**src/rtl/alu.sv**
```systemverilog
// Fixed-point neuron arithmetic unit: each enabled cycle it adds a rounded dot
// product to a saturating accumulator. The bias is added once per computation.
module alu #(
    parameter int unsigned SIZE      = 16,
    parameter int unsigned PRECISION = 11,
    parameter int unsigned INPUT_SZ  = 2
) (
    input  logic                               clk,
    input  logic                               rst_n,
    input  logic [INPUT_SZ-1:0][SIZE-1:0]      weights,
    input  logic [INPUT_SZ-1:0][SIZE-1:0]      inputs,
    input  logic [SIZE-1:0]                    bias,
    input  logic                               enable,
    input  logic                               clear,
    output logic [SIZE-1:0]                    value
);

    // Guard bits keep the sum of INPUT_SZ full-precision products from wrapping.
    localparam int unsigned GuardW = $clog2(INPUT_SZ) + 1;
    localparam int unsigned ProdW  = 2 * SIZE;
    localparam int unsigned SumW   = ProdW + GuardW;
    // Two extra bits absorb the accumulator and bias additions.
    localparam int unsigned TotW   = SumW + 2;

    logic [SIZE-1:0]              value_q, value_d;
    logic                         bias_pending_q, bias_pending_d;

    logic signed [ProdW-1:0]      prod [INPUT_SZ];
    logic signed [SumW-1:0]       sum;
    logic signed [SumW-1:0]       round_half;
    logic signed [SumW-1:0]       rounded;
    logic signed [SumW-1:0]       dot;
    logic signed [TotW-1:0]       total;
    logic signed [TotW-1:0]       acc_ext;
    logic signed [TotW-1:0]       bias_ext;
    logic signed [TotW-1:0]       sat_max;
    logic signed [TotW-1:0]       sat_min;
    logic [SIZE-1:0]              sat_result;

    // Full-precision products and their guarded sum.
    always_comb begin
        sum = '0;
        for (int i = 0; i < INPUT_SZ; i++) begin
            prod[i] = $signed(weights[i]) * $signed(inputs[i]);
            sum     = sum + {{GuardW{prod[i][ProdW-1]}}, prod[i]};
        end
    end

    // Round half up once on the sum, then drop the fractional bits.
    always_comb begin
        round_half                = '0;
        round_half[PRECISION-1]   = 1'b1;
        rounded                   = sum + round_half;
        dot                       = rounded >>> PRECISION;
    end

    // Wide total and saturation to the SIZE-bit signed range.
    always_comb begin
        acc_ext  = {{(TotW-SIZE){value_q[SIZE-1]}}, value_q};
        bias_ext = '0;
        if (bias_pending_q) begin
            bias_ext = {{(TotW-SIZE){bias[SIZE-1]}}, bias};
        end
        total   = {{2{dot[SumW-1]}}, dot} + acc_ext + bias_ext;
        sat_max = {{(TotW-SIZE+1){1'b0}}, {(SIZE-1){1'b1}}};
        sat_min = ~sat_max;
        if (total > sat_max) begin
            sat_result = sat_max[SIZE-1:0];
        end else if (total < sat_min) begin
            sat_result = sat_min[SIZE-1:0];
        end else begin
            sat_result = total[SIZE-1:0];
        end
    end

    // Next state: clear wins over enable; otherwise hold.
    always_comb begin
        value_d        = value_q;
        bias_pending_d = bias_pending_q;
        if (clear) begin
            value_d        = '0;
            bias_pending_d = 1'b1;
        end else if (enable) begin
            value_d        = sat_result;
            bias_pending_d = 1'b0;
        end
    end

    // Accumulator and bias flag registers.
    always_ff @(posedge clk or negedge rst_n) begin
        if (!rst_n) begin
            value_q        <= '0;
            bias_pending_q <= 1'b1;
        end else begin
            value_q        <= value_d;
            bias_pending_q <= bias_pending_d;
        end
    end

    assign value = value_q;

endmodule

```
**config.mk**
```make
export PLATFORM = asap7
export DESIGN_NAME = alu
export DESIGN_NICKNAME = d
export VERILOG_FILES = /design/src/rtl/alu.sv
export SDC_FILE = /design/constraint.sdc
export NUM_CORES = 2
export LEC_CHECK = 0
export ABC_AREA = 1
export BUFFER_PORTS_ARGS = -buffer_cell BUFx2_ASAP7_75t_R
export CELL_PAD_IN_SITES_DETAIL_PLACEMENT = 1
export CELL_PAD_IN_SITES_GLOBAL_PLACEMENT = 2
export CORE_MARGIN = 1
export CORE_UTILIZATION = 35
export CORNER = BC
export DETAILED_ROUTE_END_ITERATION = 10
export MAX_ROUTING_LAYER = M5
export PLACE_DENSITY = 0.75
export SLEW_MARGIN = 10
export SYNTH_ARGS = -nofsm -noshare
export SYNTH_HDL_FRONTEND = slang
export SYNTH_SLANG_ARGS = --single-unit
```
**constraint.sdc**
```tcl
# times in ps, capacitances in fF
create_clock -name clk -period 3470 [get_ports clk]
set_input_delay 347 -clock clk [delete_from_list [all_inputs] [get_ports clk]]
set_output_delay 347 -clock clk [all_outputs]
set_load 1 [all_outputs]
```
==> results.ini <==
[final_layout]
fin_area_um2=382.1
drive_above_1_share_pct=28.87
fin_nets=4247
diodes=0
final_cell_mix=INVx1 (1,103), FAx1 (539), AND2x2 (532)
final_util_pct=36.10
layout_commonest_cell=INVx1
syn2layout_area_growth_pct=2.036

[cts]
ctsHoldBuffers=0
numCtsBuffers=3
clock_latency_ps=35
max-clock-path-buffers=2
cts_resized=0
cts_setup_buffers=0
htree_levels=1
clkTransAtPathRegs_ps=11
cts_sinks=17
cts_tree=built
cts_root_buf=BUFx8

[worst_setup_path]
cp_common_cell=INVx1
cp_data_required_time_ps=3490
start_kind=input pin
end_kind=flop
cp.arrival_ps=1655
cp_top_family=adder cells
crit_fanout=20
slowest_stage=FAx1
slowest_delay_ps=87
path_class=in2reg
path_buf_inv=11

[global_routing]
grt_max_degree=25
overflow=0
grt.total_usage_pct=10.91
grt_pass1_wl_um=13210
grt_pass1_vias=25290

[drt]
wl_per_cell_um=2.026
drc=0
dr_total_vias=24540
ant_nets=0
avgViaCountPerCell=6.255
drtIter0Drc=579
drtPass1Iterations=4
wirelength_um=7951

[sta]
setup-tns-final_ps=0
period_needed_ps=1635
timing.fmax_mhz=611.6
period_share_pct=47.12
maxSlewViolCount=0
setup_viol=0
finalHoldViolations=0
worst_pin_slew_ps=219.1
skew_ps=1.611
whs_ps=68.87
grt_setup_unrepaired=false
relSlewSlack_pct=31.54

[yosys]
ys.flop_type=DFFASRHQNx1
syn_area_um2=374.5
ys_ff_latch=17
synth.area.top_cells=FAx1 (29%), INVx1 (13%), AND2x2 (12%)
synth_cell_types=40
syn_inst=3631
synth.avg_cell_area_um2=0.1031
yosys.area.top_type=FAx1
synth_async_sr_flop_share_pct=100.0
ys.warnings.count=1
seq_area_frac_synth_pct=1.721
yosysTopAreaCellShare_pct=29.38

[floorplanning]
die_area_mm2=0.001205
io_pins=100
fp.dieW_um=34.71
die-height_um=34.71
start_util_pct=35.38
core_mm2=0.001059
rows=120

[place]
dp_hpwl_um=7404
io_buffers=99
placed_cell_area_um2=381.3
gp_congestion=0.6244

[hold_path]
hp-class=reg2reg

[flow_run]
maxCapViolCount=0

[run_status]
status=complete, no violations

metrics by stage:
| step | setup slack (ps) | std cells |
|---|---|---|
| 2_1_floorplan | 1956 | 3647 |
| 3_3_place_gp | 1801 | 3919 |
| 3_5_place_dp | 1797 | 3920 |
| 4_1_cts | 1836 | 3924 |
| 5_1_grt | 1774 | 3924 |
| 6_report | 1835 | 3924 |
cell type report:
type | instances | area, um^2
fill | 7012 | 676.4
sequential | 17 | 6.444
tap | 301 | 8.777
multi-input combinational | 2374 | 309.2
timing repair buffer | 100 | 7.480
tie | 17 | 0.7436
inverter | 1111 | 48.73
clock buffer | 4 | 0.7582
state kept, by name, summed over array words and instances, names as in the netlist:
signal and count:
bias_pending_q 1, value 16
kinds of logic (layout without fill, tap and decap cells):
group                    count (synthesis)  after routing  synth area share, %
adder cells (fa/ha/maj)                549            549                29.73
flip-flops                              17             17                1.721
XOR/XNOR                               304            304                13.04
other                                    1             17              0.01168
AND/OR/NAND/NOR                       1102           1102                27.40
buffers and inverters                 1239           1215                15.71
AO/OA/AOI/OAI                          419            419                12.39
Yosys cell counts, types with 18 or more instances:
cell type	n
AO32x1	29
AOI21x1	138
FAx1	539
AND2x2	532
XOR2x2	266
OA21x2	26
INVx1	1103
AND3x1	28
NAND2x1	192
BUFx2	118
NAND3x1	42
OAI21x1	130
NAND2x2	18
OR2x2	27
NOR2x1	230
AO21x1	83
XNOR2x2	33
path summary, 6_finish.rpt:
kind	startpoint	to	slack, ps	depth (start not counted)
max	inputs[16]	value[2]	1835	49
min	value[3]	value[3]	69	3
max reg2reg	value[1]	value[2]	2771	29
min reg2reg	value[3]	value[3]	69	3
max in group asynchronous	rst_n	bias_pending_q	3123	1
min in group asynchronous	rst_n	value[8]	319	1
per-layer routing:
layer | part of all wire, % | wire length, um | GRT usage (%) | vias to the layer above
M3 | 49 | 3923 | 17.07 | 647
M4 | 3.9 | 311 | 0.5680 | 57
M2 | 45 | 3605 | 22.20 | 14700
M1 | - | - | - | 9141
M6 | 0 | 0 | - | 0
M5 | 1.4 | 111 | 0.7353 | 0
M7 | 0 | 0 | - | -
tightest hold or removal path, delay by kind of cell, from the launching register on:
family          cells  cell delay (ps)
buf+inv             1               12
simple gates        1               12
flops               1               51
compound gates      1                6
Power is left out: the tool's default activity adds up to more than one toggle a clock period on the data nets, which glitch-free logic cannot reach.
